`config.mk`:
```
export PLATFORM = asap7
export DESIGN_NAME = fetch_ctl
export DESIGN_NICKNAME = d
export VERILOG_FILES = /design/src/rtl/fetch_ctl.sv
export SDC_FILE = /design/constraint.sdc
export NUM_CORES = 1
export LEC_CHECK = 0
export ABC_CLOCK_PERIOD_IN_PS = 610
export BUFFER_PORTS_ARGS = -buffer_cell BUFx2_ASAP7_75t_R
export CORE_UTILIZATION = 35
export CORNER = WC
export CTS_CLUSTER_DIAMETER = 15
export DETAILED_ROUTE_END_ITERATION = 6
export HOLD_SLACK_MARGIN = 5.0
export PLACE_DENSITY = 0.53
export SYNTH_ARGS = -nofsm -noshare
export SYNTH_HDL_FRONTEND = slang
export SYNTH_SLANG_ARGS = --single-unit
```
`constraint.sdc`:
```
# times in ps, capacitances in fF
create_clock -name clk -period 610 [get_ports clk]
set_clock_uncertainty 20 [all_clocks]
set_input_delay 61 -clock clk [delete_from_list [all_inputs] [get_ports clk]]
set_output_delay 61 -clock clk [all_outputs]
set_load 2 [all_outputs]
```
`src/rtl/fetch_ctl.sv`:
```
// Instruction-fetch controller: owns the PC and drives the stalling instruction-memory
// handshake. It keeps a one-entry skid buffer and loads the IF/ID register that feeds decode.
module fetch_ctl #(
    parameter logic [15:0] RESET_PC  = 16'h0000,
    parameter logic [15:0] NOP_INSTR = 16'h0800
) (
    input  logic        clk,
    input  logic        rst,
    input  logic        stall,
    input  logic        PCSrc,
    input  logic [15:0] Branch_PC,
    input  logic        Halt,
    output logic [15:0] imem_addr,
    output logic        imem_rd,
    input  logic        imem_stall,
    input  logic        imem_done,
    input  logic [15:0] imem_data,
    output logic [15:0] instruct,
    output logic [15:0] PCInc,
    output logic        if_valid,
    output logic        halted,
    output logic        err
);

    typedef enum logic [1:0] {S_REQ, S_WAIT, S_FULL, S_HALTED} state_t;

    state_t      state, state_next;
    logic [15:0] pc;
    logic [15:0] pc_inc;
    logic [15:0] skid_instr;
    logic [15:0] skid_pcinc;
    logic        squash;
    logic        live;
    logic        accept;
    logic        deliver;
    logic        redir;
    logic        hlt;
    logic        outstanding;
    logic        err_evt;

    assign pc_inc    = pc + 16'd2;
    assign imem_addr = pc;

    // A squashed response never counts as a delivery; it only returns the FSM to REQ.
    assign live        = (state != S_HALTED);
    assign accept      = (state == S_REQ) & ~imem_stall;
    assign deliver     = (accept & imem_done) | ((state == S_WAIT) & imem_done & ~squash);
    assign redir       = live & PCSrc & if_valid & ~stall;
    assign hlt         = live & Halt & if_valid & ~stall & ~PCSrc;
    assign outstanding = ~imem_done & (accept | (state == S_WAIT));
    assign err_evt     = imem_done & (((state == S_REQ) & imem_stall) |
                                      (state == S_FULL) |
                                      ((state == S_HALTED) & ~squash));

    always_ff @(posedge clk or negedge rst) begin
        if (!rst) begin
            state <= S_REQ;
        end else begin
            state <= state_next;
        end
    end

    always_comb begin
        state_next = state;
        if (state == S_HALTED) begin
            state_next = S_HALTED;
        end else if (hlt) begin
            state_next = S_HALTED;
        end else if (redir) begin
            state_next = outstanding ? S_WAIT : S_REQ;
        end else begin
            case (state)
                S_REQ: begin
                    if (accept) begin
                        if (!imem_done)  state_next = S_WAIT;
                        else if (stall)  state_next = S_FULL;
                        else             state_next = S_REQ;
                    end
                end
                S_WAIT: begin
                    if (imem_done) state_next = (squash | ~stall) ? S_REQ : S_FULL;
                end
                S_FULL: begin
                    if (!stall) state_next = S_REQ;
                end
                default: state_next = state;
            endcase
        end
    end

    always_comb begin
        imem_rd = (state == S_REQ);
        halted  = (state == S_HALTED);
    end

    // Redirect and halt both flush IF/ID; squash remembers a response still in flight.
    always_ff @(posedge clk or negedge rst) begin
        if (!rst) begin
            pc         <= RESET_PC;
            instruct   <= NOP_INSTR;
            PCInc      <= 16'h0000;
            if_valid   <= 1'b0;
            squash     <= 1'b0;
            skid_instr <= NOP_INSTR;
            skid_pcinc <= 16'h0000;
            err        <= 1'b0;
        end else begin
            err <= err | err_evt;
            if (hlt | redir) begin
                squash   <= outstanding;
                instruct <= NOP_INSTR;
                if_valid <= 1'b0;
                if (redir) pc <= Branch_PC;
            end else begin
                if (imem_done && (state == S_WAIT || state == S_HALTED)) squash <= 1'b0;
                if (deliver) pc <= pc_inc;
                if (deliver && stall) begin
                    skid_instr <= imem_data;
                    skid_pcinc <= pc_inc;
                end
                if (!stall) begin
                    if (deliver) begin
                        instruct <= imem_data;
                        PCInc    <= pc_inc;
                        if_valid <= 1'b1;
                    end else if (state == S_FULL) begin
                        instruct <= skid_instr;
                        PCInc    <= skid_pcinc;
                        if_valid <= 1'b1;
                    end else begin
                        instruct <= NOP_INSTR;
                        if_valid <= 1'b0;
                    end
                end
            end
        end
    end

endmodule

```
**After elaboration in Yosys (flattened, before gate mapping)**

Index checks and enable logic that the tools add are counted.

- Register bits after elaboration: 85
- Input port bits: 39
- Output and inout port bits: 52

- Add/sub/neg operators: 1
- Equal/unequal tests: 9
- Muxes and demuxes: 26
- Bitwise logic cells: 28
- Reductions and logical operators: 12

Operator list:

| operator | number |
|---|---|
| two-way mux 16 bit | 9 |
| two-way mux 2 bit | 9 |
| adder 16 x 2 -> 16 bit, second input constant | 1 |
| AND 1 bit | 15 |
| inequality test 5 bit, second input constant | 2 |
| two-way mux 1 bit | 7 |
| bitwise OR 1 bit | 7 |
| NOT 1 bit | 6 |
| case mux 2 bit (3 select lines) | 1 |
| nonzero test 2 bit | 3 |
| nonzero test 6 bit | 1 |
| inequality test 5 x 1 -> 1 bit, second input constant | 1 |
| == test 2 bit, second input constant | 2 |
| inequality test 2 bit, second input constant | 2 |
| AND reduction 2 bit | 2 |
| AND reduction 4 bit | 1 |
| AND reduction 3 bit | 1 |
| == test 2 x 1 -> 1 bit, second input constant | 1 |
| logical AND 1 bit | 2 |
| zero test 2 bit | 1 |
| inequality test 2 x 1 -> 1 bit, second input constant | 1 |
| logical OR 1 bit | 1 |

**Depth between registers and ports, before layout**

Gate-level depths: netlist (run 1).

- Word-level depth: 8
- Mapped depth: 10
- Depth with buffers taken out: 6

**Least setup slack after synthesis (run 1)**

Ideal clock, no wire load.

- Kind: register to register
- Start: reg pc[2] (netlist: imem_addr[2])
- End: reg PCInc[15]
- Data arrival time: 508.9 ps
- Required time: 579.1 ps
- Setup slack: 70.2 ps
- Stages on the path, launching flop included: 10
- Clock period less this slack: 539.8 ps
- Cells stage by stage: DFFASRHQNx1 -> OR4x1 -> BUFx6f -> OR3x1 -> BUFx6f -> OR4x1 -> BUFx6f -> OR3x1 -> AO32x1 -> BUFx3

- Word-level cells in the longest chain between the ends: 2

RTL lines:

| item | line | text |
|---|---|---|
| start, declared | 28 | `logic [15:0] pc;` |
| start signal, assigned | 113 | `if (redir) pc <= Branch_PC;` |
| start signal, assigned | 116 | `if (deliver) pc <= pc_inc;` |
| adder 16 x 2 -> 16 bit | 41 | `assign pc_inc = pc + 16'd2;` |
| two-way mux 16 bit | 122 | `if (deliver) begin` |
| end signal, assigned | 124 | `PCInc <= pc_inc;` |
| end signal, assigned | 128 | `PCInc <= skid_pcinc;` |
| end, declared | 19 | `output logic [15:0] PCInc,` |

Every way passes these cells.
A chain may end at the register's enable or synchronous reset.

**Worst setup path after layout (run 1)**

- Start: reg pc[6] (netlist: imem_addr[6])
- End: reg PCInc[15]

The elaborated chain is that of the path after synthesis.

==> flow_metrics.env, run 1 <==
export IMPL_vias_per_cell=6.378
export IMPL_finalHoldViolations=0
export IMPL_overflow=0
export IMPL_synth_comb_area_leader="compound AO/OA/AOI/OAI gates"
export IMPL_synth_compound_area_share_pct=20.90
export IMPL_power_mw=0.7054
export IMPL_drv_slew=0
export IMPL_grt_pass1_vias=4905
export IMPL_post_dp_hpwl_um=1106
export IMPL_setup_viol=0
export IMPL_multi_input_area_um2=30.06
export IMPL_fin_ws_ps=80.97
export IMPL_ff2ff_path_depth=5
export IMPL_fmax_mhz=1890
export IMPL_core_um2=192.6
export IMPL_dieArea_um2=256.8
export IMPL_worstSetupPathType="register to register"
export IMPL_cts_path_max_buffers=2
export IMPL_worst_pin_slew_ps=232.8
export IMPL_final_nets=742
export IMPL_cts_root_buffer="BUFx4"
export IMPL_synth_simple_area_share_pct=20.20
export IMPL_drt_total_wl_um=1551
export IMPL_die_x_um=16.03
export IMPL_crit_top_cell="OR4x1"
export IMPL_ys_dominant_reg_cell="DFFASRHQNx1"
export IMPL_yosysTopAreaCell="DFFASRHQNx1"
export IMPL_antennaDiodeCount=0
export IMPL_cts_buffers=9
export IMPL_grt_pass1_wl_um=2470
export IMPL_synth_area_per_cell_um2=0.1405
export IMPL_ys_ff_latch=85
export IMPL_netlist_area_leader_share_pct=46.79
export IMPL_drv_cap=0
export IMPL_dpl_cell_area_um2=79.67
export IMPL_vias=5166
export IMPL_fill_cells=1022
export IMPL_slowest_delay_ps=121
export IMPL_min_period_ps=529.0
export IMPL_clock_latency_ps=93
export IMPL_ir_worst_vdd_mv=1.767
export IMPL_rows=51
export IMPL_ys_warn_count=1
export IMPL_netlist_instances=490
export IMPL_ios=91
export IMPL_period_share_pct=86.73
export IMPL_finalNonFillerCells=810
export IMPL_portBuffers=90
export IMPL_status="completed"
export IMPL_grtUsageTotal_pct=7.443
export IMPL_ant_nets=0
export IMPL_area_growth_pct=24.67
export IMPL_synth_xor_area_share_pct=2.562
export IMPL_syn_cell_area_um2=68.86
export IMPL_synthArstFlopShare_pct=100.0
export IMPL_rsz0062_at_grt="no"
export IMPL_wl_per_cell_um=1.915
export IMPL_p_leak_nw=782.1
export IMPL_place_congestion=0.5354
export IMPL_hold_ws_ps=8.746
export IMPL_path_cells="OR4x1, OR3x1, OR4x1, NAND3x1, AO32x1"
export IMPL_place_ws_ps=86.74
export IMPL_max_slew_margin_pct=27.25
export IMPL_synthTopCellsByArea="DFFASRHQNx1 47%, AO21x1 6.4%, BUFx2 4.8%, NAND2x1 4.6%, NOR2x1 4.3%"
export IMPL_power_density_nw_per_um2=8217
export IMPL_crit_arrival_ps=575
export IMPL_cp_slowest_cell="DFFASRHQNx1"
export IMPL_grt_max_degree=60
export IMPL_die_h_um=16.03
export IMPL_post_route_drc_count=0
export IMPL_cts_tree="done"
export IMPL_utilization_pct=44.58
export IMPL_synth_cell_types=31
export IMPL_fin_area_um2=85.85
export IMPL_htreeDepth=3
export IMPL_clock_sinks=85
export IMPL_end_kind="register"
export IMPL_min_path_type="primary input to asynchronous set/reset pin"
export IMPL_seq_area_um2=32.22
export IMPL_path_clk_slew_ps=38
export IMPL_firstDrtPassIters=6
export IMPL_start_kind="register"
export IMPL_worstPathMaxFanout=7
export IMPL_yosysSeqAreaShare_pct=46.79
export IMPL_numPlacedInstances=735
export IMPL_initial_core_util_pct=35.76
export IMPL_drive_gt1_share_pct=37.71
export IMPL_synth_fa_ha_area_share_pct=0
export IMPL_post_cts_resized=0
export IMPL_crit_required_ps=656
export IMPL_fin_setup_tns_ps=0
export IMPL_drtIter0Drc=146
[synthesized netlist by cell type, types with 3 or more instances]
| master | number |
|---|---|
| AND2x2 | 21 |
| AND3x1 | 11 |
| AND4x1 | 5 |
| AO21x1 | 50 |
| AO32x1 | 16 |
| AOI21x1 | 8 |
| AOI22x1 | 11 |
| BUFx2 | 45 |
| BUFx6f | 4 |
| DFFASRHQNx1 | 85 |
| INVx1 | 59 |
| NAND2x1 | 36 |
| NAND3x1 | 3 |
| NOR2x1 | 34 |
| OA211x2 | 13 |
| OA21x2 | 10 |
| OA22x2 | 4 |
| OAI21x1 | 11 |
| OAI22x1 | 3 |
| OR2x2 | 22 |
| OR3x1 | 10 |
| OR4x1 | 9 |
| XNOR2x2 | 10 |
[layer usage]
| metal | global-route usage, % | up-vias | wire [um] | part of all wire (%) |
|---|---|---|---|---|
| M2 | 17.84 | 2864 | 635 | 41 |
| M5 | 2.919 | 0 | 67 | 4.3 |
| M1 | - | 1965 | - | - |
| M4 | 1.618 | 73 | 109 | 7.0 |
| M6 | 0 | 0 | 0 | 0 |
| M3 | 14.13 | 264 | 739 | 48 |
| M7 | 0 | - | 0 | 0 |
[state kept, by name (all words and copies together), names as in the netlist]
| name | flops |
|---|---|
| PCInc | 16 |
| imem_addr | 16 |
| instruct | 16 |
| skid_instr | 16 |
| skid_pcinc | 16 |
| state | 2 |
| err | 1 |
| if_valid | 1 |
| squash | 1 |
[critical path: cells and delay by family, from the launching register on]
kind / cells / cell delay [ps]
AO/OA/AOI/OAI: 1 / 43
flip-flops: 1 / 121
AND/OR/NAND/NOR: 4 / 315
[power by group]
| part | internal (mW) | switching [mW] | total [mW] |
|---|---|---|---|
| clock network | 0.0415 | 0.0436 | 0.0851 |
| registers | 0.219 | 0.0461 | 0.265 |
| logic | 0.174 | 0.181 | 0.355 |
| total | 0.434 | 0.270 | 0.705 |
[final timing paths]
kind	startpoint	to	slack (ps)
setup reg to reg	imem_addr[6]	PCInc[15]	81
min in group clk	Branch_PC[13]	imem_addr[13]	13
hold / removal	rst	imem_addr[1]	9
setup / recovery	imem_addr[6]	PCInc[15]	81
hold reg to reg	skid_pcinc[14]	skid_pcinc[14]	62
max in group asynchronous	rst	PCInc[13]	400
[logic make-up after synthesis]
| logic type | Yosys count |
|---|---|
| other | 1 |
| buffers and inverters | 109 |
| AOI/OAI and AO/OA | 131 |
| xor gates and xnor gates | 11 |
| DFF | 85 |
| and+or+nand+nor | 153 |
[cell usage in the layout, fill, tap and decap left out]
| cell | Yosys | final |
|---|---|---|
| AND2x2 | 21 | 21 |
| AND3x1 | 11 | 11 |
| AND4x1 | 5 | 5 |
| AO21x1 | 50 | 50 |
| AO221x1 | 2 | 2 |
| AO22x1 | 1 | 1 |
| AO32x1 | 16 | 16 |
| AOI21x1 | 8 | 8 |
| AOI22x1 | 11 | 11 |
| BUFx10 | 0 | 1 |
| BUFx2 | 45 | 163 |
| BUFx3 | 1 | 4 |
| BUFx4 | 0 | 10 |
| BUFx6f | 4 | 1 |
| BUFx8 | 0 | 3 |
| DFFASRHQNx1 | 85 | 85 |
| INVx1 | 59 | 59 |
| INVx3 | 0 | 1 |
| INVx4 | 0 | 1 |
| NAND2x1 | 36 | 36 |
| NAND3x1 | 3 | 3 |
| NOR2x1 | 34 | 34 |
| NOR3x1 | 1 | 1 |
| OA211x2 | 13 | 13 |
| OA21x2 | 10 | 10 |
| OA222x2 | 2 | 2 |
| OA22x2 | 4 | 4 |
| OAI21x1 | 11 | 11 |
| OAI22x1 | 3 | 3 |
| OR2x2 | 22 | 22 |
| OR3x1 | 10 | 10 |
| OR4x1 | 9 | 9 |
| OR5x1 | 1 | 1 |
| TIEHIx1 | 1 | 85 |
| XNOR2x2 | 10 | 10 |
| XOR2x2 | 1 | 1 |
[cell type report]
cell class | instances | area share [%]
Inverter | 59 | 3.006
Multi-Input combinational cell | 295 | 35.02
Sequential cell | 85 | 37.53
Tap cell | 102 | 3.465
Clock buffer | 14 | 2.004
Tie cell | 85 | 4.331
Timing Repair Buffer | 168 | 14.45
Clock inverter | 2 | 0.1868
[timing repair]
| action | 4_1_cts | 5_1_grt |
|---|---|---|
| setup buffers | 0 | 0 |
| hold endpoints to repair | 89 | 4 |
| hold buffers | 55 | 4 |
Power figures use the tool's default switching activity.
==> run 2: changes to the inputs <==
ABC_AREA = 1   (was default)
CTS_BUF_LIST = BUFx4_ASAP7_75t_R   (was default)
==> run 2 against run 1 <==
  * Fmax down 2.3%
  * Cell count is 5.8% higher
  * Critical path type unchanged
  * Critical endpoint is now instruct[15]
  * Power fell by 2.9%
  * Clock-buffer cell count decreased by 5
  * Hold slack lost 4.8 ps
  * Area after synthesis is 3.6% higher
  * Largest cell class is now multi-input gates
  * Final area grew 4.5%
  * Critical path depth rose by 2
  * Clock power decreased by 17%
  * Via count is 0.97% higher
==> flow_metrics.env, run 2 <==
export IMPL_status="completed"
export IMPL_drtIter0Drc=85
export IMPL_clock_latency_ps=96
export IMPL_area_growth_pct=25.76
export IMPL_antennaDiodeCount=0
export IMPL_numPlacedInstances=780
export IMPL_synth_area_per_cell_um2=0.1390
export IMPL_portBuffers=90
export IMPL_cts_buffers=9
export IMPL_fin_setup_tns_ps=0
export IMPL_crit_required_ps=649
export IMPL_synth_comb_area_leader="compound AO/OA/AOI/OAI gates"
export IMPL_highest_layer="M5"
export IMPL_hold_ws_ps=3.987
export IMPL_ys_ff_latch=85
export IMPL_grt_pass1_vias=4858
export IMPL_synth_xor_area_share_pct=1.574
export IMPL_drv_cap=0
export IMPL_drt_total_wl_um=1472
export IMPL_synth_cell_types=23
export IMPL_wl_per_cell_um=1.718
export IMPL_worstPathMaxFanout=23
export IMPL_ys_dominant_reg_cell="DFFASRHQNx1"
export IMPL_post_route_drc_count=0
export IMPL_cts_path_max_buffers=2
export IMPL_cts_root_buffer="BUFx4"
export IMPL_ios=91
export IMPL_netlist_instances=513
export IMPL_end_kind="register"
export IMPL_synth_simple_area_share_pct=21.32
export IMPL_drv_slew=0
export IMPL_synthTopCellsByArea="DFFASRHQNx1 45%, OAI21x1 11%, NAND2x1 9.1%, NOR2x1 7.4%, AO21x1 5.9%"
export IMPL_grt_pass1_wl_um=2396
export IMPL_clock_sinks=85
export IMPL_grt_max_degree=65
export IMPL_min_period_ps=541.4
export IMPL_cts_tree="done"
export IMPL_netlist_area_leader_share_pct=45.18
export IMPL_die_h_um=16.28
export IMPL_core_um2=199.4
export IMPL_finalHoldViolations=0
export IMPL_fill_cells=1080
export IMPL_mostFrequentLayoutCells="160 x BUFx2, 85 x DFFASRHQNx1, 85 x TIEHIx1"
export IMPL_place_ws_ps=75.38
export IMPL_firstDrtPassIters=3
export IMPL_drive_gt1_share_pct=27.76
export IMPL_power_density_nw_per_um2=7635
export IMPL_rsz0062_at_grt="no"
export IMPL_ys_warn_count=1
export IMPL_worst_pin_slew_ps=264.2
export IMPL_htreeDepth=3
export IMPL_m2_length_um=646
export IMPL_syn_cell_area_um2=71.33
export IMPL_initial_core_util_pct=35.77
export IMPL_yosysTopAreaCell="DFFASRHQNx1"
export IMPL_ir_worst_vdd_mv=1.688
export IMPL_synth_fa_ha_area_share_pct=0
export IMPL_max_slew_margin_pct=17.45
export IMPL_rows=52
export IMPL_fmax_mhz=1847
export IMPL_path_clk_slew_ps=41
export IMPL_synthTopCellsByCount="85 x DFFASRHQNx1, 74 x NAND2x1, 71 x INVx1, 68 x OAI21x1, 60 x NOR2x1"
export IMPL_crit_arrival_ps=580
export IMPL_place_congestion=0.5615
export IMPL_final_nets=787
export IMPL_finalNonFillerCells=857
export IMPL_worstSetupPathType="register to register"
export IMPL_min_path_type="primary input to asynchronous set/reset pin"
export IMPL_start_kind="register"
export IMPL_die_x_um=16.28
export IMPL_route_m4_wl_um=135
export IMPL_period_share_pct=88.76
export IMPL_layout_commonest_cell="BUFx2"
export IMPL_synth_most_common_cell="DFFASRHQNx1"
export IMPL_dieArea_um2=264.9
export IMPL_vias_per_cell=6.086
export IMPL_p_leak_nw=816.7
export IMPL_wl_m3_um=648
export IMPL_post_dp_hpwl_um=1073
export IMPL_grtUsageTotal_pct=7.010
export IMPL_synth_compound_area_share_pct=24.47
export IMPL_yosysSeqAreaShare_pct=45.18
export IMPL_ant_nets=0
export IMPL_vias=5216
export IMPL_setup_viol=0
export IMPL_synthArstFlopShare_pct=100.0
export IMPL_overflow=0
export IMPL_fin_ws_ps=68.58
==> run 2: path summary, 6_finish.rpt <==
kind	cells after the start	from	slack [ps]	to
max in group asynchronous	3	rst	405	imem_addr[0]
worst min-delay path	2	rst	4	instruct[8]
worst min register to register	1	err	62	err
worst max register to register	7	state[0]	69	instruct[15]
worst max-delay path	7	state[0]	69	instruct[15]
min in group clk	4	imem_done	14	squash
==> run 2: power breakdown <==
part | total [mW] | switching [mW] | internal, mW
combinational | 0.371 | 0.214 | 0.156
sequential | 0.243 | 0.0422 | 0.201
clock | 0.0707 | 0.0462 | 0.0244
total | 0.685 | 0.303 | 0.381
==> run 2: cells by family (layout without fill, tap and decap cells) <==
kind of cell	Yosys count	count (layout)
and+or+nand+nor	163	163
other	1	85
DFF	85	85
AOI/OAI and AO/OA	158	158
xor gates and xnor gates	7	7
buffers and inverters	99	255
==> run 2: per-stage QoR <==
step                total power [mW]  util [%]  instance area (um2)
floorplan                     0.5416         -                75.00
global placement              0.6127     42.04                83.82
detailed placement            0.6157     42.04                83.82
CTS                           0.6916     44.98                89.70
global route                  0.7190     44.98                89.70
finish                        0.6848     44.98                89.70
==> run 2: final cells by class <==
type	instances	area (um2)	share of cell area, %
inverters	73	3.222	3.592
clock buffers	9	0.9185	1.024
clock inverters	7	0.5103	0.5689
tie cells	85	3.718	4.145
multi-input cells	328	33.78	37.66
flip-flops and latches	85	32.22	35.92
repair buffers	166	12.29	13.70
well taps	104	3.033	3.381
==> run 2: what timing repair did <==
action,CTS,global route
gates resized for setup,0,0
endpoints found under the hold margin,112,0
hold buffers,61,0
setup buffers,0,0
==> run 2: per-layer routing <==
metal  global-route usage, %  up-vias
M1                         -     2017
M2                     17.50     2886
M3                     12.49      261
M4                     2.440       52
M5                     2.101        0
M6                         0        0
M7                         0        -
==> run 2: worst max-delay path, stage by stage, from the launching register on <==
cell and delay [ps]:
DFFASRHQNx1 139, INVx2 40, AND3x1 51, OAI21x1 45
BUFx2 104, NAND2x1 46, OAI21x1 25, OAI22x1 25
==> run 3: changes to the inputs <==
GPL_TIMING_DRIVEN = 0   (was default)
==> run 3 against run 2 <==
  * Global-route usage increased by 0.56 points
  * Non-clock buffer count increased by 14
  * Routed wire length increased by 8.6%
  * Die area unchanged
  * Via count increased by 0.33%
  * Cell count increased by 1.6%
  * Power increased by 1.7%
  * Critical path depth increased by 2
  * Combinational power increased by 4%
==> flow_metrics.env, run 3 (same netlist as run 2, synthesis figures left out) <==
export IMPL_drv_cap=0
export IMPL_reg2reg_slack_ps=42
export IMPL_drive_gt1_share_pct=29.07
export IMPL_vias_per_cell=6.008
export IMPL_drtIter0Drc=91
export IMPL_status="completed"
export IMPL_ir_worst_vdd_mv=1.533
export IMPL_place_congestion=0.5580
export IMPL_post_dp_hpwl_um=1213
export IMPL_drv_slew=0
export IMPL_overflow=0
export IMPL_die_h_um=16.28
export IMPL_crit_required_ps=655
export IMPL_grt_pass1_wl_um=2579
export IMPL_wl_per_cell_um=1.835
export IMPL_grtUsageTotal_pct=7.570
export IMPL_p_sw_share_pct=44.38
export IMPL_path_clk_slew_ps=39
export IMPL_antennaDiodeCount=0
export IMPL_end_kind="register"
export IMPL_clock_sinks=85
export IMPL_cts_tree="done"
export IMPL_grt_max_degree=38
export IMPL_max_slew_margin_pct=50.68
export IMPL_mostFrequentLayoutCells="169 x BUFx2, 85 x DFFASRHQNx1, 85 x TIEHIx1"
export IMPL_layout_commonest_cell="BUFx2"
export IMPL_portBuffers=90
export IMPL_combinationalPowerShare_pct=55.4
export IMPL_fin_area_um2=91.45
export IMPL_place_ws_ps=48.80
export IMPL_ios=91
export IMPL_rows=52
export IMPL_drt_total_wl_um=1598
export IMPL_area_growth_pct=28.21
export IMPL_cts_root_buffer="BUFx4"
export IMPL_clock_latency_ps=95
export IMPL_post_cts_resized=0
export IMPL_holdPathStages=4
export IMPL_setup_viol=0
export IMPL_hold_path_startpoint="imem_stall"
export IMPL_pwr_share_clk_pct=10.1
export IMPL_fin_setup_tns_ps=0
export IMPL_vias=5233
export IMPL_fmax_mhz=1762
export IMPL_final_nets=801
export IMPL_rr_startpoint="state[1]"
export IMPL_hold_path_end="err"
export IMPL_start_kind="register"
export IMPL_firstDrtPassIters=3
export IMPL_dpl_cell_area_um2=85.58
export IMPL_r2r_end="PCInc[10]"
export IMPL_ff2ff_path_depth=9
export IMPL_post_route_drc_count=0
export IMPL_min_period_ps=567.6
export IMPL_dieArea_um2=264.9
export IMPL_netSwitchingPower_mw=0.3089
export IMPL_cts_hold_buf=61
export IMPL_p_leak_nw=852.0
export IMPL_htreeDepth=3
export IMPL_min_path_type="primary input to register"
export IMPL_seqPwrFrac_pct=34.5
export IMPL_initial_core_util_pct=35.77
export IMPL_fill_cells=1112
export IMPL_ant_nets=0
export IMPL_p_int_mw=0.3863
export IMPL_cts_buffers=9
export IMPL_worstSetupPathType="register to register"
export IMPL_core_um2=199.4
export IMPL_fin_ws_ps=42.42
export IMPL_die_x_um=16.28
export IMPL_post_cts_setup_buffers=0
export IMPL_crit_arrival_ps=613
export IMPL_cts_path_max_buffers=2
export IMPL_power_density_nw_per_um2=7612
export IMPL_rsz0062_at_grt="no"
export IMPL_finalHoldViolations=0
export IMPL_worstPathMaxFanout=10
export IMPL_worst_pin_slew_ps=157.8
export IMPL_period_share_pct=93.05
export IMPL_grt_pass1_vias=5122
==> run 3: area by class of cell <==
type | count | area (um2) | share of cell area [%]
tie | 85 | 3.718 | 4.066
multi-input combinational | 328 | 33.78 | 36.94
clock buffer | 9 | 0.9185 | 1.004
inverter | 73 | 3.222 | 3.524
clock inverter | 7 | 0.4957 | 0.5421
sequential | 85 | 32.22 | 35.24
tap | 104 | 3.033 | 3.316
timing repair buffer | 154 | 12.00 | 13.12
buffer | 26 | 2.056 | 2.248
==> run 3: worst max-delay path by stage <==
stage / cells past startpoint / slack (ps) / endpoint / startpoint
6_report: 9 / 42 / PCInc[10] / state[1]
5_1_grt: 9 / 17 / PCInc[10] / state[1]
4_1_cts: 9 / 41 / PCInc[10] / state[1]
3_5_place_dp: 9 / 49 / PCInc[10] / state[1]
3_3_place_gp: 9 / 53 / PCInc[10] / state[1]
2_1_floorplan: 9 / 120 / PCInc[10] / state[1]
==> run 3: stage by stage <==
step / hold slack (ps) / cells / util (%) / total power, mW
floorplan: -1.842 / 597 / - / 0.5416
detailed placement: 62.82 / 794 / 42.92 / 0.6270
finish: 10.75 / 871 / 45.86 / 0.6961
global placement: 61.64 / 791 / 42.42 / 0.6217
CTS: 6.521 / 871 / 45.86 / 0.7025
global route: 6.621 / 871 / 45.86 / 0.7296
==> run 3: per-layer routing <==
metal | part of all wire, % | routed length [um] | global-route usage, %
M2 | 43 | 681 | 18.27
M3 | 48 | 763 | 14.57
M4 | 6.8 | 109 | 2.009
M5 | 2.8 | 44 | 2.163
M6 | 0 | 0 | 0
M7 | 0 | 0 | 0
==> run 3: critical path, cell delays in order (launching register included) <==
cell         delay [ps]
DFFASRHQNx1         132
NOR2x2               45
INVx1                24
NAND2x1              23
AOI21x1              64
NOR2x2               65
NAND2x2              55
BUFx3                63
NAND2x1              27
OAI21x1              15
==> run 3: power by group through the flow <==
stage | Combinational [mW] | Clock (mW) | Sequential, mW
after floorplan | 0.302 | 0 | 0.239
after global placement | 0.378 | 0 | 0.243
after detailed placement | 0.383 | 0 | 0.244
after CTS | 0.390 | 0.0725 | 0.240
after global routing | 0.410 | 0.0760 | 0.244
final | 0.386 | 0.0703 | 0.240
